==> src/rtl/led_driver_pkg.sv <==
// Shared types and sizing helpers for the LED driver serial controller.
package led_driver_pkg;

    typedef enum logic [1:0] {SH_IDLE, SH_LO, SH_HI, SH_FULL} sh_state_t;
    typedef enum logic [1:0] {GS_RUN, GS_B1, GS_B2} gs_state_t;

    function automatic int frame_gs(input int chips);
        return 192 * chips;
    endfunction

    function automatic int frame_dc(input int chips);
        return 96 * chips;
    endfunction

    function automatic int beat_w(input int chips);
        return $clog2(192 * chips + 1);
    endfunction

endpackage

==> src/rtl/gs_pwm_timer.sv <==
// Grayscale PWM timebase: GSCLK divider, edge counter and BLANK/XLAT sequencing.
module gs_pwm_timer
    import led_driver_pkg::*;
#(
    parameter int GS_BITS   = 12,
    parameter int GSCLK_DIV = 2
) (
    input  logic clk,
    input  logic rst,
    input  logic enable,
    input  logic frame_full,
    output logic gsclk,
    output logic blank,
    output logic xlat
);

    localparam int HALF = GSCLK_DIV / 2;
    localparam int DW = (HALF > 1) ? $clog2(HALF) : 1;
    localparam logic [DW-1:0] DIV_LAST = DW'(HALF - 1);
    localparam logic [DW-1:0] DIV_ONE = DW'(1);
    localparam logic [GS_BITS:0] EDGES = {1'b1, {GS_BITS{1'b0}}};
    localparam logic [GS_BITS:0] EDGE_ONE = (GS_BITS + 1)'(1);

    gs_state_t state, state_n;
    logic [DW-1:0] div_cnt;
    logic [GS_BITS:0] edge_cnt;
    logic gsclk_q;
    logic half_tick;

    assign half_tick = (div_cnt == DIV_LAST);

    always_ff @(posedge clk) begin
        if (rst) state <= GS_B1;
        else     state <= state_n;
    end

    // The cycle ends on the falling half of the last GSCLK pulse, so GSCLK is low in GS_B1.
    always_comb begin
        state_n = state;
        case (state)
            GS_RUN: begin
                if (!enable || (half_tick && gsclk_q && edge_cnt == EDGES)) state_n = GS_B1;
            end
            GS_B1:   state_n = GS_B2;
            GS_B2:   state_n = enable ? GS_RUN : GS_B1;
            default: state_n = GS_B1;
        endcase
    end

    always_ff @(posedge clk) begin
        if (rst || state != GS_RUN || state_n != GS_RUN) begin
            div_cnt  <= '0;
            gsclk_q  <= 1'b0;
            edge_cnt <= '0;
        end else if (half_tick) begin
            div_cnt <= '0;
            gsclk_q <= ~gsclk_q;
            if (!gsclk_q) edge_cnt <= edge_cnt + EDGE_ONE;
        end else begin
            div_cnt <= div_cnt + DIV_ONE;
        end
    end

    assign gsclk = gsclk_q;
    assign blank = (state != GS_RUN);
    assign xlat  = (state == GS_B2) && frame_full;

endmodule

==> src/rtl/led_driver_ctrl.sv <==
// Serial shift controller for a chain of TLC5940-class drivers with PWM timebase,
// boundary-aligned frame latching and XERR monitoring.
module led_driver_ctrl
    import led_driver_pkg::*;
#(
    parameter int LANES     = 12,
    parameter int CHIPS     = 1,
    parameter int GS_BITS   = 12,
    parameter int SCLK_DIV  = 2,
    parameter int GSCLK_DIV = 2
) (
    input  logic             OSC_40,
    input  logic             RESET,
    input  logic             ENABLE,
    input  logic             MODE_SEL,
    input  logic             DATA_VALID,
    output logic             DATA_READY,
    input  logic [LANES-1:0] DATA,
    output logic [LANES-1:0] DRIVER_D,
    output logic             DRIVER_SCLK,
    output logic             DRIVER_GSCLK,
    output logic             DRIVER_BLANK,
    output logic             DRIVER_XLAT,
    output logic             DRIVER_MODE,
    input  logic             DRIVER_XERR,
    input  logic             ERR_CLR,
    output logic             ERR_STICKY,
    output logic             FRAME_DONE
);

    localparam int BW = beat_w(CHIPS);
    localparam logic [BW-1:0] LEN_GS = BW'(frame_gs(CHIPS));
    localparam logic [BW-1:0] LEN_DC = BW'(frame_dc(CHIPS));
    localparam logic [BW-1:0] BEAT_ONE = BW'(1);
    localparam int HALF = SCLK_DIV / 2;
    localparam int SW = (HALF > 1) ? $clog2(HALF) : 1;
    localparam logic [SW-1:0] SUB_LAST = SW'(HALF - 1);
    localparam logic [SW-1:0] SUB_ONE = SW'(1);

    sh_state_t sh_state, sh_state_n;
    logic [BW-1:0] beat_cnt;
    logic [BW-1:0] frame_len;
    logic [SW-1:0] sub_cnt;
    logic [LANES-1:0] d_q;
    logic ready_q, mode_q;
    logic accept, sub_last, beat_last, latch;
    logic xerr_s1, xerr_s2, sticky_q;

    // Valid/ready: a beat transfers on a rising edge where DATA_VALID and DATA_READY are
    // both high; DATA_READY never depends on DATA_VALID, and the beat may wait indefinitely.
    assign accept    = ready_q && DATA_VALID;
    assign sub_last  = (sub_cnt == SUB_LAST);
    assign frame_len = mode_q ? LEN_DC : LEN_GS;
    assign beat_last = ((beat_cnt + BEAT_ONE) == frame_len);

    always_ff @(posedge OSC_40) begin
        if (RESET) begin
            sh_state <= SH_IDLE;
            ready_q  <= 1'b0;
        end else begin
            sh_state <= sh_state_n;
            ready_q  <= (sh_state_n == SH_IDLE);
        end
    end

    always_comb begin
        sh_state_n = sh_state;
        case (sh_state)
            SH_IDLE: if (accept)   sh_state_n = SH_LO;
            SH_LO:   if (sub_last) sh_state_n = SH_HI;
            SH_HI:   if (sub_last) sh_state_n = beat_last ? SH_FULL : SH_IDLE;
            SH_FULL: if (latch)    sh_state_n = SH_IDLE;
            default:               sh_state_n = SH_IDLE;
        endcase
    end

    // Frame length follows the mode captured on beat 0, which is held until the next frame.
    always_ff @(posedge OSC_40) begin
        if (RESET) begin
            beat_cnt <= '0;
            sub_cnt  <= '0;
            d_q      <= '0;
            mode_q   <= 1'b0;
        end else begin
            if (accept) begin
                d_q <= DATA;
                if (beat_cnt == '0) mode_q <= MODE_SEL;
            end
            if (sh_state == SH_LO || sh_state == SH_HI) sub_cnt <= sub_last ? '0 : sub_cnt + SUB_ONE;
            else                                        sub_cnt <= '0;
            if (sh_state == SH_HI && sub_last)          beat_cnt <= beat_cnt + BEAT_ONE;
            else if (sh_state == SH_FULL && latch)      beat_cnt <= '0;
        end
    end

    gs_pwm_timer #(
        .GS_BITS   (GS_BITS),
        .GSCLK_DIV (GSCLK_DIV)
    ) u_pwm (
        .clk        (OSC_40),
        .rst        (RESET),
        .enable     (ENABLE),
        .frame_full (sh_state == SH_FULL),
        .gsclk      (DRIVER_GSCLK),
        .blank      (DRIVER_BLANK),
        .xlat       (latch)
    );

    // XERR is asynchronous; only errors seen while the outputs are active count.
    always_ff @(posedge OSC_40) begin
        if (RESET) begin
            xerr_s1  <= 1'b1;
            xerr_s2  <= 1'b1;
            sticky_q <= 1'b0;
        end else begin
            xerr_s1 <= DRIVER_XERR;
            xerr_s2 <= xerr_s1;
            if (!xerr_s2 && !DRIVER_BLANK) sticky_q <= 1'b1;
            else if (ERR_CLR)              sticky_q <= 1'b0;
        end
    end

    assign DATA_READY  = ready_q;
    assign DRIVER_D    = d_q;
    assign DRIVER_SCLK = (sh_state == SH_HI);
    assign DRIVER_MODE = mode_q;
    assign DRIVER_XLAT = latch;
    assign FRAME_DONE  = latch;
    assign ERR_STICKY  = sticky_q;

endmodule

==> config.mk <==
export PLATFORM = asap7
export DESIGN_NAME = led_driver_ctrl
export DESIGN_NICKNAME = d
export VERILOG_FILES = /design/src/rtl/led_driver_pkg.sv /design/src/rtl/gs_pwm_timer.sv /design/src/rtl/led_driver_ctrl.sv
export SDC_FILE = /design/constraint.sdc
export NUM_CORES = 1
export LEC_CHECK = 0
export ABC_AREA = 0
export BUFFER_PORTS_ARGS = -buffer_cell BUFx3_ASAP7_75t_R
export CORE_MARGIN = 1
export CORE_UTILIZATION = 47
export CORNER = WC
export CTS_BUF_LIST = BUFx16f_ASAP7_75t_R
export CTS_CLUSTER_SIZE = 12
export DETAILED_ROUTE_END_ITERATION = 6
export GPL_TIMING_DRIVEN = 0
export PLACE_DENSITY = 0.77
export SYNTH_ARGS = -nofsm -noshare
export SYNTH_HDL_FRONTEND = slang
export SYNTH_SLANG_ARGS = --single-unit
export TNS_END_PERCENT = 1
==> constraint.sdc <==
# times in ps, capacitances in fF
create_clock -name OSC_40 -period 480 [get_ports OSC_40]
set_input_delay 24 -clock OSC_40 [delete_from_list [all_inputs] [get_ports OSC_40]]
set_output_delay 24 -clock OSC_40 [all_outputs]
set_load 0.5 [all_outputs]
==> asap7_excerpts/config.mk <==
# Some lines of asap7/config.mk
# A value set with ?= is a default, which the design's own settings replace.
export DONT_USE_CELLS          = *x1p*_ASAP7* *xp*_ASAP7*
export DONT_USE_CELLS          += SDF* ICG*
export PLACE_DENSITY ?= 0.60
export MIN_ROUTING_LAYER       ?= M2
export MIN_CLK_ROUTING_LAYER   ?= M4
export MAX_ROUTING_LAYER       ?= M7
==> asap7_excerpts/tech.lef <==
# Some lines of asap7/lef/asap7_tech_1x_201209.lef
LAYER M2
  TYPE ROUTING ;
  DIRECTION HORIZONTAL ;
  WIDTH 0.018 ;
  PITCH 0.045 0.036 ;
END M2
LAYER M3
  TYPE ROUTING ;
  DIRECTION VERTICAL ;
  PITCH 0.036 ;
  WIDTH 0.018 ;
END M3
LAYER M4
  TYPE ROUTING ;
  DIRECTION HORIZONTAL ;
  PITCH 0.048 ;
  WIDTH 0.024 ;
END M4
LAYER M5
  TYPE ROUTING ;
  DIRECTION VERTICAL ;
  PITCH 0.048 ;
  WIDTH 0.024 ;
END M5
LAYER M6
  TYPE ROUTING ;
  DIRECTION HORIZONTAL ;
  PITCH 0.064 ;
  WIDTH 0.032 ;
END M6
LAYER M7
  TYPE ROUTING ;
  DIRECTION VERTICAL ;
  PITCH 0.064 ;
  WIDTH 0.032 ;
  TYPE ROUTING ;
  DIRECTION VERTICAL ;
END M7
# Some lines of asap7/lef/asap7sc7p5t_28_R_1x_220121a.lef
SITE asap7sc7p5t
  CLASS CORE ;
  SIZE 0.054 BY 0.270 ;
END asap7sc7p5t
==> asap7_excerpts/setRC.tcl <==
# Some lines of asap7/setRC.tcl
# kohm/um and fF/um, for estimates until the routed wires are extracted.
set_layer_rc -layer M2 -resistance 4.62311E-02 -capacitance 1.84542E-01
set_layer_rc -layer M3 -resistance 3.63251E-02 -capacitance 1.53955E-01
set_layer_rc -layer M4 -resistance 2.03083E-02 -capacitance 1.89434E-01
set_layer_rc -layer M5 -resistance 1.93005E-02 -capacitance 1.71593E-01
set_layer_rc -layer M6 -resistance 1.18619E-02 -capacitance 1.76146E-01
set_layer_rc -layer M7 -resistance 1.25311E-02 -capacitance 1.47030E-01
set_wire_rc -signal -resistance 3.23151E-02 -capacitance 1.73323E-01
set_wire_rc -clock -resistance 5.13971E-02 -capacitance 1.44549E-01
==> asap7_excerpts/cells.lib <==
/* An excerpt, not the whole library; the values are those that the flow read. It holds, for a
   selection of cell families, the type with the most total area after synthesis (run 1). It also
   covers part of the worst setup path after layout (run 1). Some of that path's arcs have their
   delay table, in full. Of an arc's conditions, only those that set its delay on the path are kept.
   Units and nominal conditions, the same in each file, are given once. Everything else is left out.
   */
/* asap7/lib/NLDM/asap7sc7p5t_AO_RVT_SS_nldm_211120.lib.gz */
library (asap7sc7p5t_AO_RVT_SS_nldm_211120) {
  delay_model : table_lookup;
  capacitive_load_unit (1,ff);
  leakage_power_unit : "1pW";
  time_unit : "1ps";
  voltage_unit : "1V";
  nom_temperature : 100;
  nom_voltage : 0.63;
  operating_conditions (PVT_0P63V_100C) {
    process : 1;
    temperature : 100;
    voltage : 0.63;
  }
  lu_table_template (delay_template_7x7_x1) {
    variable_1 : input_net_transition;
    variable_2 : total_output_net_capacitance;
  }
  cell (AOI21x1_ASAP7_75t_R) {
    area : 0.11664;
    pin (Y) {
      direction : output;
      function : "(!A1 * !B) + (!A2 * !B)";
      timing () {
        related_pin : "B";
        timing_sense : negative_unate;
        timing_type : combinational;
        when : "(A1 * !A2)";
        cell_rise (delay_template_7x7_x1) {
          index_1 ("5, 10, 20, 40, 80, 160, 320");
          index_2 ("0.36, 0.72, 1.44, 2.88, 5.76, 11.52, 23.04");
          values ( \
            "12.7283, 15.146, 19.8562, 29.1023, 47.4111, 83.8864, 156.739", \
            "14.0341, 16.4854, 21.2389, 30.6509, 48.9096, 85.3163, 158.189", \
            "17.0664, 19.4792, 24.1901, 33.5064, 51.896, 88.2735, 161.183", \
            "21.4104, 24.5949, 30.3571, 39.7861, 58.305, 94.8436, 167.674", \
            "26.7855, 31.1011, 38.696, 51.1951, 71.2068, 107.711, 180.429", \
            "33.5176, 39.1619, 48.9716, 65.8487, 92.5095, 132.828, 206.324", \
            "41.4762, 48.7961, 61.6573, 83.9761, 119.51, 174.22, 258.916" \
          );
        }
      }
    }
    pin (A1) {
      direction : input;
      capacitance : 1.02945;
      rise_capacitance : 1.02081;
      fall_capacitance : 1.02945;
    }
    pin (A2) {
      direction : input;
      capacitance : 0.885352;
      rise_capacitance : 0.885352;
      fall_capacitance : 0.883103;
    }
    pin (B) {
      direction : input;
      capacitance : 1.06635;
      rise_capacitance : 1.06635;
      fall_capacitance : 1.06424;
    }
  }
}
/* asap7/lib/NLDM/asap7sc7p5t_INVBUF_RVT_SS_nldm_220122.lib.gz */
library (asap7sc7p5t_INVBUF_RVT_SS_nldm_211120) {
  lu_table_template (delay_template_7x7_x1) {
    variable_1 : input_net_transition;
    variable_2 : total_output_net_capacitance;
  }
  cell (BUFx2_ASAP7_75t_R) {
    area : 0.0729;
    leakage_power () {
      value : 1885.9;
    }
    pin (Y) {
      direction : output;
      function : "A";
    }
    pin (A) {
      direction : input;
      capacitance : 0.5065;
      rise_capacitance : 0.5065;
      fall_capacitance : 0.506375;
    }
  }
  cell (BUFx6f_ASAP7_75t_R) {
    area : 0.1458;
    pin (Y) {
      direction : output;
      function : "A";
      timing () {
        related_pin : "A";
        timing_sense : positive_unate;
        timing_type : combinational;
        cell_rise (delay_template_7x7_x1) {
          index_1 ("5, 10, 20, 40, 80, 160, 320");
          index_2 ("2.88, 5.76, 11.52, 23.04, 46.08, 92.16, 184.32");
          values ( \
            "20.5335, 24.3213, 31.0418, 43.7513, 68.6791, 118.332, 217.476", \
            "22.4354, 26.2877, 32.9521, 45.683, 70.6435, 120.283, 219.439", \
            "26.0903, 29.8465, 36.5101, 49.2132, 74.2049, 123.891, 223.056", \
            "32.6793, 36.4116, 43.1712, 55.8653, 80.8319, 130.511, 229.672", \
            "41.9632, 45.89, 52.7456, 65.4894, 90.5078, 140.126, 239.295", \
            "55.0518, 59.2984, 66.3618, 79.146, 104.113, 153.693, 252.871", \
            "72.2747, 77.3622, 84.9622, 97.9026, 122.668, 172.183, 271.924" \
          );
        }
      }
    }
    pin (A) {
      direction : input;
      capacitance : 1.11924;
      rise_capacitance : 1.11924;
      fall_capacitance : 1.11802;
    }
  }
  cell (INVx1_ASAP7_75t_R) {
    area : 0.04374;
    leakage_power () {
      value : 707.158;
    }
    pin (Y) {
      direction : output;
      function : "!A";
    }
    pin (A) {
      direction : input;
      capacitance : 0.578766;
      rise_capacitance : 0.578766;
      fall_capacitance : 0.578112;
    }
  }
}
/* asap7/lib/NLDM/asap7sc7p5t_OA_RVT_SS_nldm_211120.lib.gz */
library (asap7sc7p5t_OA_RVT_SS_nldm_211120) {
  cell (OA211x2_ASAP7_75t_R) {
    area : 0.11664;
    leakage_power () {
      value : 2244.72;
    }
    pin (Y) {
      direction : output;
      function : "(A1 * B * C) + (A2 * B * C)";
    }
    pin (A1) {
      direction : input;
      capacitance : 0.452518;
      rise_capacitance : 0.450054;
      fall_capacitance : 0.452518;
    }
    pin (A2) {
      direction : input;
      capacitance : 0.481403;
      rise_capacitance : 0.481403;
      fall_capacitance : 0.480953;
    }
    pin (B) {
      direction : input;
      capacitance : 0.364942;
      rise_capacitance : 0.364942;
      fall_capacitance : 0.359935;
    }
    pin (C) {
      direction : input;
      capacitance : 0.375156;
      rise_capacitance : 0.375156;
      fall_capacitance : 0.368269;
    }
  }
}
/* asap7/lib/NLDM/asap7sc7p5t_SEQ_RVT_SS_nldm_220123.lib */
library (asap7sc7p5t_SEQ_RVT_SS_nldm_220123) {
  cell (DFFHQNx1_ASAP7_75t_R) {
    area : 0.2916;
    leakage_power () {
      value : 3148.24;
    }
    pin (QN) {
      direction : output;
      function : "IQN";
    }
    pin (CLK) {
      direction : input;
      capacitance : 0.446638;
      rise_capacitance : 0.446567;
      fall_capacitance : 0.446638;
    }
    pin (D) {
      direction : input;
      capacitance : 0.524726;
      rise_capacitance : 0.524726;
      fall_capacitance : 0.518657;
    }
    ff (IQN,IQNN) {
      clocked_on : "CLK";
      next_state : "!D";
    }
  }
}
/* asap7/lib/NLDM/asap7sc7p5t_SIMPLE_RVT_SS_nldm_211120.lib.gz */
library (asap7sc7p5t_SIMPLE_RVT_SS_nldm_211120) {
  cell (AND4x1_ASAP7_75t_R) {
    area : 0.10206;
    leakage_power () {
      value : 1383.4;
    }
    pin (Y) {
      direction : output;
      function : "(A * B * C * D)";
    }
    pin (A) {
      direction : input;
      capacitance : 0.553061;
      rise_capacitance : 0.552403;
      fall_capacitance : 0.553061;
    }
    pin (B) {
      direction : input;
      capacitance : 0.510941;
      rise_capacitance : 0.510941;
      fall_capacitance : 0.502132;
    }
    pin (C) {
      direction : input;
      capacitance : 0.507309;
      rise_capacitance : 0.507309;
      fall_capacitance : 0.496968;
    }
    pin (D) {
      direction : input;
      capacitance : 0.526481;
      rise_capacitance : 0.526481;
      fall_capacitance : 0.514802;
    }
  }
}
==> Word-level counts from Yosys, hierarchy flattened <==
Index checks and enable logic that the tools add are counted.
{ "word_totals": {"register_bits": 45, "latchBits": 0, "ramBits": 0, "rom_bits": 0, "inputBits": 19, "n_memories": 0} }
{ "op_classes": {"addsub": 4, "multipliers": 0, "div_mod_pow": 0, "order_cmp": 0, "eq_ne": 7, "n_shift": 0, "muxes": 14, "bitwise_logic": 4, "n_reduce_logical": 26} }
{ "ops": {"columns": ["op", "n"], "rows": [
  ["$mux W8", 3],
  ["$add A13 B1 Y13 const B", 1],
  ["$eq A13 B13 Y1 const B", 1],
  ["$mux W2", 6],
  ["$add A8 B1 Y8 const B", 1],
  ["$eq A8 B8 Y1", 1],
  ["$logic_not A8 Y1", 1],
  ["$pmux W2 S4", 1],
  ["$reduce_bool A2 Y1", 4],
  ["$logic_and A1 B1 Y1", 7],
  ["$eq A2 B2 Y1 const B", 3],
  ["$logic_not A2 Y1", 3],
  ["$pmux W2 S3", 1],
  ["$eq A2 B1 Y1 const B", 2],
  ["$logic_or A1 B1 Y1", 4],
  ["$not A1 Y1", 4],
  ["$reduce_and A2 Y1", 2],
  ["$logic_not A1 Y1", 3],
  ["$mux W1", 3],
  ["$reduce_or A3 Y1", 1],
  ["$add A1 B1 Y1 const B", 2],
  ["$reduce_or A2 Y1", 1]
]} }

==> Depth between registers and ports, before layout <==
Gate-level depths: netlist (run 1).
{ "logic_depth": {"depth_word": 9, "depth_mapped": 6, "mapped_depth_nobuf": 4} }

==> By module <==
Synthesis (run 1) repeated with hierarchy kept, for this count alone.
{ "unflattened": {"hier_cells": 261, "area_unflattened_um2": 32.280} }
{ "by_module_without_submodules": {"columns": ["module", "instances", "cells_each", "area_each_um2", "seq_area_each_um2"], "rows": [
  ["led_driver_ctrl", 1, 176, 20.543, 8.165],
  ["gs_pwm_timer", 1, 85, 11.737, 4.957]
]} }

==> Least setup slack after synthesis (run 1) <==
No wires, ideal clock.
{ "synth_path": {"path_type": "flip-flop to flip-flop", "start": "reg beat_cnt[1]", "end": "reg sh_state[0]", "arrival_time_ps": 370.8, "required_ps": 453.1, "path_slack_ps": 82.3, "path_stages_with_launch": 6, "path_buffers": 1, "period_less_slack_ps": 397.7, "cell_sequence": "DFFHQNx1 > OR5x1 > OR4x1 > AOI21x1 > OA211x2 > BUFx6f"} }
{ "synth_between": {"elab_chain_cells": 5} }
{ "synth_lines": {"columns": ["item", "line", "rtl"], "rows": [
  ["from (decl)", "led_driver_ctrl.sv:41", "logic [BW-1:0] beat_cnt;"],
  ["from (signal assigned)", "led_driver_ctrl.sv:91", "if (sh_state == SH_HI && sub_last) beat_cnt <= beat_cnt + BEAT_ONE;"],
  ["$add A8 B1 Y8", "led_driver_ctrl.sv:54", "assign beat_last = ((beat_cnt + BEAT_ONE) == frame_len);"],
  ["$eq A8 B8 Y1", "led_driver_ctrl.sv:54", null],
  ["$mux W2 (2 in a row)", "led_driver_ctrl.sv:71", "SH_HI: if (sub_last) sh_state_n = beat_last ? SH_FULL : SH_IDLE;"],
  ["$pmux W2 S4", "led_driver_ctrl.sv:68", "case (sh_state)"],
  ["to (signal assigned)", "led_driver_ctrl.sv:61", "sh_state <= sh_state_n;"],
  ["to (decl)", "led_driver_ctrl.sv:40", "sh_state_t sh_state, sh_state_n;"]
]} }
No other way between the ends.
A chain may end at the register's enable or synchronous reset.

==> Final worst setup path (run 1) <==
{ "layout_path": {"start": "reg beat_cnt[0]", "end": "reg sh_state[0]"} }
Same word-level chain as after synthesis.

==> The excerpt's cells in the synthesized netlist (run 1) <==
{ "synth_cell_usage": {"columns": ["cell", "n", "area_um2"], "rows": [
  ["DFFHQNx1", 45, 13.122],
  ["BUFx2", 31, 2.260],
  ["OA211x2", 17, 1.983],
  ["INVx1", 42, 1.837],
  ["AND4x1", 16, 1.633],
  ["AOI21x1", 2, 0.233],
  ["BUFx6f", 1, 0.146],
  ["other types (23)", 120, 13.209],
  ["all cells", 274, 34.423]
]} }

==> Worst setup path after layout (run 1), arc by arc <==
Extracted parasitics: loads include the wires, and delays are computed at the effective capacitance, not at the whole load.
{ "layout_path_start": {"path_type": "flip-flop to flip-flop", "launch_clock_arrival_ps": 54.8} }
{ "layout_arcs": {"columns": ["cell", "arc", "edge_in_out", "wire_delay_in_ps", "input_transition_ps", "fanout", "output_load_fF", "arc_delay_ps", "t_out_ps"], "rows": [
  ["DFFHQNx1", "CLK to QN", "rise to fall", 0.0, 15.8, 7, 4.95, 107.6, 162.4],
  ["OR5x1", "B to Y", "fall to fall", 0.6, 77.8, 3, 2.84, 95.2, 258.2],
  ["OR4x1", "D to Y", "fall to fall", 0.2, 49.6, 3, 2.80, 80.0, 338.4],
  ["AOI21x1", "B to Y", "fall to rise", 0.2, 44.3, 3, 2.85, 40.6, 379.2],
  ["OA211x2", "A1 to Y", "rise to rise", 0.5, 55.7, 1, 1.21, 51.8, 431.5],
  ["BUFx6f", "A to Y", "rise to rise", 0.1, 21.2, 1, 0.66, 23.6, 455.1]
]} }
{ "layout_capture": {"arrival_time_ps": 455.2, "required_ps": 517.9, "path_slack_ps": 62.7} }

==> results.md, run 1 <==
* Post-CTS Resized at 0
* Wire per inst at approximately 1.6 µm
* CTS tree: done
* Fin Clk Skew at 3.32 ps
* Crit path buffers/inverters at 1
* Worst EP arrival at between 400 and 500 ps
* Number of I/O port buffers at 37
* Gr usage total at 6.85%
* Fin nets at about 340
* Synth top area share at a little under two fifths
* RSZ-0062 raised after global routing: false
* Seq/Total Area, Yosys at 38.1%
* Die Ht at roughly 11 µm
* Mean area per synthesized cell at 0.126 µm²
* Crit path max fanout at 7
* IO Count at 39
* Overflow after GRT at 0
* DRT antenna net count at 0
* FP Rows at 31
* Clock Pin Slew Worst Setup and Hold Paths at 16 ps
* Crit-path leading delay family: simple AND/OR/NAND/NOR gates
* Worst path max stage delay at ~110 ps
* Clock buffer count from CTS at 5
* Final Hold Violating Endpoints at 0
* Min Tclk post-route at 417 ps
* #FFs+latches synth at 45
* Wire length on M4 at 47 µm
* DR vias/cell at 6.45
* CTS Root Buffer Type: BUFx16f
* Post-Syn Instances at 274
* First-pass GRT wire length at 1.01 mm
* Fin crit share at 86.9%
* Area delta synth->final at 20.0%
* CP cell instances: OR5x1, OR4x1, AOI21x1, OA211x2, BUFx6f
* Prevailing post-synth register cell: DFFHQNx1
* Synthesis warning total at 1
* Worst-Margin Slew at approximately 120 ps
* DRT iter0 DRCs at 86
* Worst vdd ir at 2130 µV
* Total Neg Setup Slack at 0 ps
* Core ar. at 71.4 µm²
* Setup Slack @ Placement at 61.9 ps
* Setup Viol. Count Final at 0
* Max-Cap Viols at 0
* Power Dens Cells at 5630 nW/µm²
* M2 Routed Length at about 250 µm
* Initial Utilization at between 40% and 50%
* Setup Fix Bufs, Post-CTS at 0
* Final worst slack at 62.7 ps
* Clock Tree Buf Depth at 2
* Die Width at 10.6 µm
* Antenna diode count at 0
* Static leakage at 549 nW
* Later-pin clock latency in the skew report at 56 ps
* GP Congestion at 0.551
* Initial DRT Pass Iterations at 4
* Netlist Area Pre-Place at about 34 µm²
* Vias at 2465
* Critical path type: reg -> reg
* DRC at 0
* Ys async rst share at 0%
* Unique cell type count in the Yosys netlist at 30
* Largest net degree at the start of global routing at 15
* DPL Wire Length at 446 µm
* Fmax at 2400 MHz
* Wire length on M3 at 281 µm
* Htree depth at 2
* Share of cells above drive strength 1 at about 39%
* Largest area contributor in the netlist: DFFHQNx1
* Wirelength, routed at about 600 µm
* Die ar. at 111 µm²
* Max-slew headroom at 63.5%
* Ranking of synthesized cells by area: DFFHQNx1 38%, BUFx2 6.6%, OA211x2 5.8%
* Hold buffer count at CTS at 0
* CTS sink cnt at 45
* Multi-input gate area at 16.9 µm²
* Fillers at slightly below 400
* Critical path capture point type: register
* Status: complete, no violations
* Hold WC Path Type: in -> reg
* Max-slew violations at 0
* Slowest cell on crit path: DFFHQNx1
* CP startpoint kind: register
* Vias in the first global route at 2282
* Combined flip-flop and latch cell area at 13.1 µm²
* CP required at 518 ps
-- per-layer routing --
metal	global-route usage, %	vias to the layer above	share of wire, %
M1	-	1023	-
M2	15.9	1316	42
M3	13.3	104	47
M4	2.15	22	7.8
M5	2.05	0	3.0
M6	0	0	0
M7	0	-	0
-- flip-flops by register name, indices dropped and copies added, names as in the netlist, 2 cells and up --
signal / flops
DRIVER_D: 12
sh_state: 2
u_pwm.edge_cnt: 13
beat_cnt: 8
u_pwm.state: 2
-- synthesized netlist by cell type (2+ instances only) --
| cell type | n |
|---|---|
| AND2x2 | 5 |
| AND3x1 | 11 |
| AND4x1 | 16 |
| AO21x1 | 17 |
| AO31x2 | 6 |
| AOI21x1 | 2 |
| BUFx2 | 31 |
| DFFHQNx1 | 45 |
| INVx1 | 42 |
| NAND2x1 | 12 |
| NOR2x1 | 8 |
| OA211x2 | 17 |
| OA21x2 | 6 |
| OA31x2 | 3 |
| OAI21x1 | 6 |
| OR2x2 | 4 |
| OR3x1 | 11 |
| OR4x1 | 15 |
| OR5x1 | 3 |
| XNOR2x2 | 4 |
-- worst paths after layout --
path | depth (start not counted) | slack (ps) | endpoint | from
max | 5 | 63 | sh_state[0] | beat_cnt[0]
max reg2reg | 5 | 63 | sh_state[0] | beat_cnt[0]
min reg2reg | 1 | 68 | xerr_s2 | xerr_s1
min | 2 | 3 | xerr_s1 | DRIVER_XERR
-- placed cells by master, fill, tap and decap left out, types with 8 or more instances in the layout --
master    instances
DFFHQNx1         45
INVx1            42
BUFx3            38
BUFx2            31
OA211x2          17
AO21x1           17
AND4x1           16
OR4x1            15
NAND2x1          12
AND3x1           11
OR3x1            11
NOR2x1            8
-- metrics by stage --
step | utilization (%) | instance area (µm²) | instances | hold slack [ps] | total power [mW]
6_report | 57.9 | 41.3 | 382 | 3.09 | 0.233
5_1_grt | 57.9 | 41.3 | 382 | 1.74 | 0.239
4_1_cts | 57.9 | 41.3 | 382 | 2.37 | 0.234
3_5_place_dp | 55.3 | 39.5 | 374 | 63.7 | 0.142
3_3_place_gp | 55.3 | 39.5 | 374 | 63.5 | 0.142
2_1_floorplan | - | 34.5 | 275 | 40.4 | 0.131
-- power by group --
group	leakage, nW	switching, mW	internal [mW]	total, mW
Combinational	391	0.0173	0.0233	0.0410
Sequential	120	0.00275	0.0961	0.0989
Clock	38.2	0.0348	0.0580	0.0927
-- kinds of logic after synthesis --
logic type      count (synthesis)  synth area share, %
simple gates                   88                 24.9
buf+inv                        75                 12.6
compound gates                 60                 21.9
other cells                     1                0.127
flops                          45                 38.1
xor+xnor                        5                 2.33
-- final cells by class --
| cell class | count | share of cell area, % |
|---|---|---|
| Buffer | 33 | 6.03 |
| Clock buffer | 5 | 3.88 |
| Clock inverter | 3 | 0.494 |
| Inverter | 42 | 4.45 |
| Multi-Input combinational cell | 153 | 41.0 |
| Sequential cell | 45 | 31.8 |
| Tap cell | 62 | 4.38 |
| Tie cell | 2 | 0.212 |
| Timing Repair Buffer | 37 | 7.83 |
Note: power is estimated with default switching activity, not from simulation.
==> inputs of run 2 (changes only) <==
--- a/config.mk
+++ b/config.mk
@@ -8,13 +8,13 @@
 export ABC_AREA = 0
 export BUFFER_PORTS_ARGS = -buffer_cell BUFx3_ASAP7_75t_R
 export CORE_MARGIN = 1
-export CORE_UTILIZATION = 47
+export CORE_UTILIZATION = 57
 export CORNER = WC
 export CTS_BUF_LIST = BUFx16f_ASAP7_75t_R
 export CTS_CLUSTER_SIZE = 12
 export DETAILED_ROUTE_END_ITERATION = 6
 export GPL_TIMING_DRIVEN = 0
-export PLACE_DENSITY = 0.77
+export PLACE_DENSITY = 0.89
 export SYNTH_ARGS = -nofsm -noshare
 export SYNTH_HDL_FRONTEND = slang
 export SYNTH_SLANG_ARGS = --single-unit
==> run 2 against run 1 <==
Effect of this change: utilization grew 13 points; sequential share of layout area grew 0.16 points; critical path depth is the same; total power shrank 0.84%; sequential power is essentially flat; clock skew shrank 0.13 ps; non-clock buffer count is the same; via count grew 2.6%; highest routed layer unchanged.
==> results.md, run 2 (same netlist as run 1, synthesis figures left out) <==
* Largest Register: u_pwm.edge_cnt
* CP required at 518 ps
* Fin crit share at 88.2%
* Hold_ws at ~2.9 ps
* DR vias/cell at 6.72
* CP startpoint kind: register
* Fillers at between 200 and 300
* Htree depth at 2
* Die Width at 9.77 µm
* Setup Viol. Count Final at 0
* IO Count at 39
* Crit path max fanout at 7
* FF-to-FF setup slack at 57 ps
* Critical path type: reg -> reg
* Final Hold Violating Endpoints at 0
* Vias at approximately 2500
* First-pass GRT wire length at about 1.0 mm
* RSZ-0062 raised after global routing: false
* GP Congestion at ~0.56
* Max-slew violations at 0
* Worst vdd ir at 1980 µV
* Min-delay src: DRIVER_XERR
* P_sw at 53.4 µW
* DRC at 0
* Vias in the first global route at 2371
* Die ar. at 95.5 µm²
* Min Tclk post-route at 423 ps
* Area delta synth->final at 19.4%
* Clk network pwr share at approximately two fifths
* RR Endpoint: sh_state[0]
* Wirelength, routed at 610 µm
* Most frequent cells in the layout: 45 x DFFHQNx1, 42 x INVx1, 38 x BUFx3
* Wire length on M4 at 51 µm
* Combinational share of power at between 10% and 20%
* Power Dens Cells at around 5600 nW/µm²
* Hold Path End: xerr_s1
* Overflow after GRT at 0
* Switch share at between 20% and 30%
* DRT iter0 DRCs at 56
* Worst r2r src: beat_cnt[0]
* Later-pin clock latency in the skew report at ~56 ps
* M2 Routed Length at 229 µm
* Max reg flops at 13
* Fin nets at 338
* Clock Pin Slew Worst Setup and Hold Paths at roughly 17 ps
* Fmax at roughly 2400 MHz
* Static leakage at 549 nW
* DPL Wire Length at 437 µm
* Gr usage total at 8.21%
* Worst EP arrival at 462 ps
* Multi-input gate area at 16.9 µm²
* CP cell instances: OR5x1, OR4x1, AOI21x1, OA211x2, BUFx6f
* Critical path capture point type: register
* Combined flip-flop and latch cell area at 13.1 µm²
* Clock buffer count from CTS at 5
* Die Ht at 9.77 µm
* Worst-Margin Slew at about 120 ps
* CTS sink cnt at 45
* Post-CTS Resized at 0
* Max-slew headroom at 61.7%
* Number of I/O port buffers at 37
* Fin Clk Skew at 3.19 ps
* Core ar. at 58.4 µm²
* Wire per inst at 1.62 µm
* Share of cells above drive strength 1 at roughly 39%
* R2r worst-path depth at 5
* Largest net degree at the start of global routing at 14
* Hold WC Path Type: in -> reg
* Setup Fix Bufs, Post-CTS at 0
* CTS tree: done
* Initial DRT Pass Iterations at 4
* Initial Utilization at 59.0%
* CTS Root Buffer Type: BUFx16f
* CP startpoint: beat_cnt[0]
* Most common cell after layout, fill and taps aside: DFFHQNx1
* Total Neg Setup Slack at 0 ps
* DRT antenna net count at 0
* Clock Tree Buf Depth at 2
* WHS Path Cells at 2
* Antenna diode count at 0
* Slowest cell on crit path: DFFHQNx1
* Status: complete, no violations
* FP Rows at 28
* Wire length on M3 at slightly above 300 µm
* Worst path max stage delay at 109 ps
* Internal at 177 µW
* Reg power frac at a little over two fifths
* Hold buffer count at CTS at 0
* Max-Cap Viols at 0
==> run 2: cell count changes in the layout (fill, tap and decap cells not counted) <==
cell   change
INVx2      +2
INVx3      -2
==> run 2: how the worst max path moves through the flow <==
stage	endpoint	slack, ps	cells past startpoint
finish	sh_state[0]	57	5
detailed placement	sh_state[0]	63	5
floorplan	sh_state[0]	82	5
CTS	sh_state[0]	61	5
global placement	sh_state[0]	60	5
global route	sh_state[0]	45	5
==> run 2: layer usage <==
metal	track usage, %	share of wire [%]	up-vias
M1	-	-	1023
M2	17.9	38	1331
M3	16.8	50	143
M4	2.43	8.4	31
M5	2.84	3.8	0
M6	0	0	0
M7	0	0	-
==> run 2: worst max-delay path: cells and delay by family, from the launching register on <==
kind,cells,cell delay [ps]
simple gates,2,175
flops,1,109
compound gates,2,96
buf+inv,1,24
==> run 2: through the flow <==
step / instance area [µm²] / power, mW / utilization [%] / cells / setup WS, ps
detailed placement: 39.3 / 0.142 / 67.4 / 368 / 62.5
global placement: 39.3 / 0.142 / 67.4 / 368 / 60.4
global route: 41.1 / 0.236 / 70.4 / 376 / 45.2
CTS: 41.1 / 0.231 / 70.4 / 376 / 61.3
finish: 41.1 / 0.231 / 70.4 / 376 / 56.7
floorplan: 34.5 / 0.131 / - / 275 / 82.3
==> run 2: layout make-up <==
| type | instances | area share (%) |
|---|---|---|
| clock inverter | 3 | 0.426 |
| clock buffer | 5 | 3.90 |
| tie | 2 | 0.213 |
| multi-input combinational | 153 | 41.2 |
| tap | 56 | 3.97 |
| sequential | 45 | 31.9 |
| buffer | 33 | 6.06 |
| inverter | 42 | 4.47 |
| timing repair buffer | 37 | 7.87 |
==> run 2: power by group through the flow <==
stage	Combinational, mW	Clock, mW	Sequential [mW]
after global routing	0.0432	0.0937	0.0993
after detailed placement	0.0410	0	0.101
after CTS	0.0412	0.0911	0.0991
final	0.0411	0.0906	0.0989
after global placement	0.0406	0	0.101
after floorplan	0.0297	0	0.101
==> inputs of run 3 (changes only) <==
--- a/config.mk
+++ b/config.mk
@@ -17,5 +17,7 @@
 export PLACE_DENSITY = 0.89
 export SYNTH_ARGS = -nofsm -noshare
 export SYNTH_HDL_FRONTEND = slang
+export SYNTH_HIERARCHICAL = 1
+export SYNTH_MINIMUM_KEEP_SIZE = 0
 export SYNTH_SLANG_ARGS = --single-unit
 export TNS_END_PERCENT = 1
==> run 3 against run 2 <==
Effect of this change: count of clock-buffer cells in the layout rose by 1; total power rose by 4.6%; flip-flop and latch count did not move; critical path depth did not move; first-iteration DRC count rose by 18%; global-route usage rose by 0.060 points; routed wire length fell by 4.8%; synthesized cell count fell by 4.7%; area after synthesis fell by 6.2%; clock power rose by 15%; sequential power barely moved; critical path type unchanged; critical endpoint is now beat_cnt[5]; highest routed layer unchanged.
==> results.md, run 3 <==
* Most frequent cells in the layout: 45 x DFFHQNx1, 40 x BUFx3, 37 x INVx1
* FF-to-FF setup slack at 94 ps
* Clock Pin Slew Worst Setup and Hold Paths at 17 ps
* Most common cell after layout, fill and taps aside: DFFHQNx1
* Wire per inst at 1.61 µm
* Max-slew headroom at ~70%
* GP Congestion at 0.502
* RSZ-0062 raised after global routing: false
* CP startpoint kind: register
* Initial DRT Pass Iterations at 4
* Min Tclk post-route at 386 ps
* Setup Viol. Count Final at 0
* CTS sink cnt at 45
* Post-CTS Resized at 0
* Wirelength, routed at 581 µm
* CP cell instances: OR3x2, OR5x1, NAND2x1, OA211x2, BUFx2
* Vias in the first global route at approximately 2200
* Share of cells above drive strength 1 at 41.0%
* Mean area per synthesized cell at 0.124 µm²
* FP Rows at 27
* #FFs+latches synth at 45
* Overflow after GRT at 0
* Die ar. at approximately 91 µm²
* Critical path capture point type: register
* Wire length on M4 at just over 70 µm
* Die Ht at 9.53 µm
* Critical path type: reg -> reg
* Core ar. at between 50 and 60 µm²
* Initial Utilization at 59.4%
* Fin nets at 325
* Crit-path leading delay family: simple AND/OR/NAND/NOR gates
* M2 Routed Length at 218 µm
* Prevailing post-synth register cell: DFFHQNx1
* Vias at 2385
* Later-pin clock latency in the skew report at 56 ps
* Clock buffer count from CTS at 5
* DRT iter0 DRCs at 66
* R2r worst-path depth at 5
* Worst path max stage delay at 99 ps
* IO Count at 39
* Hold WC Path Type: in -> reg
* Max reg flops at 13
* Core Util, Final at 72.3%
* Non-filler cells, final at 361
* DPL Wire Length at about 420 µm
* DRC at 0
* Worst r2r src: beat_cnt[0]
* Unique cell type count in the Yosys netlist at 35
* Area delta synth->final at 21.7%
* Total Neg Setup Slack at 0 ps
* Slowest cell on crit path: DFFHQNx1
* Hold buffer count at CTS at 0
* Min-delay src: DRIVER_XERR
* Max layer used: M5
* Max-slew violations at 0
* Htree depth at 2
* Power Dens Cells at 6150 nW/µm²
* DRT antenna net count at 0
* Hold Path End: xerr_s1
* Max-Cap Viols at 0
* Setup Fix Bufs, Post-CTS at 0
* WHS Path Cells at 2
* Static leakage at ~550 nW
* Crit path max fanout at 6
* Largest net degree at the start of global routing at 16
* Worst EP arrival at 423 ps
* First-pass GRT wire length at 969 µm
* Wire length on M3 at 275 µm
* Clock Tree Buf Depth at 2
* Syn Nets at 280
* Gr usage total at 8.27%
* Largest Register: u_pwm/edge_cnt
* Synthesis warning total at 33
* Number of I/O port buffers at 38
* Crit path buffers/inverters at 1
* RR Endpoint: beat_cnt[5]
* Placed insts at 353
* Most numerous cell in the Yosys netlist: DFFHQNx1
* Hold_ws at 2.07 ps
* Ranking of synthesized cells by area: DFFHQNx1 41%, OA211x2 5.8%, BUFx2 5.4%
* Fin crit share at between 80% and 90%
* Status: complete, no violations
* CTS tree: done
* CTS Root Buffer Type: BUFx16f
* Worst-Margin Slew at around 95 ps
* Ys async rst share at 0%
* Final Hold Violating Endpoints at 0
* Die Width at 9.53 µm
* Synth top area share at 40.7%
* Post-Syn Instances at roughly 260
* Antenna diode count at 0
* Worst vdd ir at approximately 2200 µV
* Netlist Area Pre-Place at 32.3 µm²
* DR vias/cell at 6.61
* Fin Clk Skew at 3.32 ps
* Largest area contributor in the netlist: DFFHQNx1
* Tot Pwr at between 200 and 250 µW
* Fmax at 2590 MHz
* CP required at 517 ps
* Most instantiated cells after synthesis: 45 x DFFHQNx1, 37 x INVx1, 24 x BUFx2
* Seq/Total Area, Yosys at between 40% and 50%
## run 3: cell count changes in the layout (fill, tap and decap cells not counted), moves of 6 or more
cell	before	now
AND4x1	16	10
AND4x2	0	9
AO31x2	6	0
BUFx2	31	24
OR4x1	15	7
## run 3: worst max-delay path by stage
stage | start | cells past startpoint | slack [ps] | endpoint
finish | beat_cnt[0] | 5 | 94 | beat_cnt[5]
detailed placement | beat_cnt[0] | 5 | 98 | beat_cnt[5]
floorplan | beat_cnt[1] | 5 | 117 | beat_cnt[5]
global route | beat_cnt[1] | 5 | 88 | beat_cnt[5]
CTS | beat_cnt[0] | 5 | 99 | beat_cnt[5]
global placement | beat_cnt[0] | 5 | 101 | beat_cnt[5]
## run 3: layout make-up
| type | instances | area, µm² |
|---|---|---|
| well taps | 54 | 1.57 |
| inverters | 37 | 1.62 |
| tie cells | 2 | 0.0875 |
| fillers | 293 | 15.0 |
| repair buffers | 38 | 3.32 |
| clock inverters | 2 | 0.175 |
| clock buffers | 6 | 1.92 |
| plain buffers | 27 | 2.07 |
| flip-flops and latches | 45 | 13.1 |
| multi-input cells | 150 | 15.4 |
## run 3: report_power, final
| group | internal (mW) | switching [mW] |
|---|---|---|
| logic | 0.0221 | 0.0155 |
| clock network | 0.0689 | 0.0353 |
| registers | 0.0961 | 0.00283 |
| total | 0.187 | 0.0537 |
## run 3: cells by family (layout without fill, tap and decap cells)
kind of cell | after synthesis | count (layout) | synth area share [%]
flip-flops | 45 | 45 | 40.7
AND/OR/NAND/NOR | 92 | 92 | 27.6
AO/OA/AOI/OAI | 54 | 54 | 18.0
other | 2 | 2 | 0.271
buffers and inverters | 64 | 110 | 11.4
XOR/XNOR | 4 | 4 | 1.99
## run 3: routing by layer
metal  vias up  GRT usage, %
M6           0             0
M3         166          16.6
M7           -             0
M1         985             -
M4          13          3.12
M2        1221          18.6
M5           0          1.78
## run 3: worst register-to-register path, delay by kind of cell (launching register included)
family | cells | stage delay (ps)
compound gates | 1 | 44
simple gates | 3 | 198
buf+inv | 1 | 26
flops | 1 | 99
## run 3: metrics by stage
| step | setup WS [ps] | instance area (µm²) |
|---|---|---|
| CTS | 98.8 | 39.3 |
| detailed placement | 97.9 | 37.2 |
| global placement | 101 | 37.2 |
| floorplan | 117 | 32.3 |
| global route | 87.6 | 39.3 |
| finish | 93.8 | 39.3 |
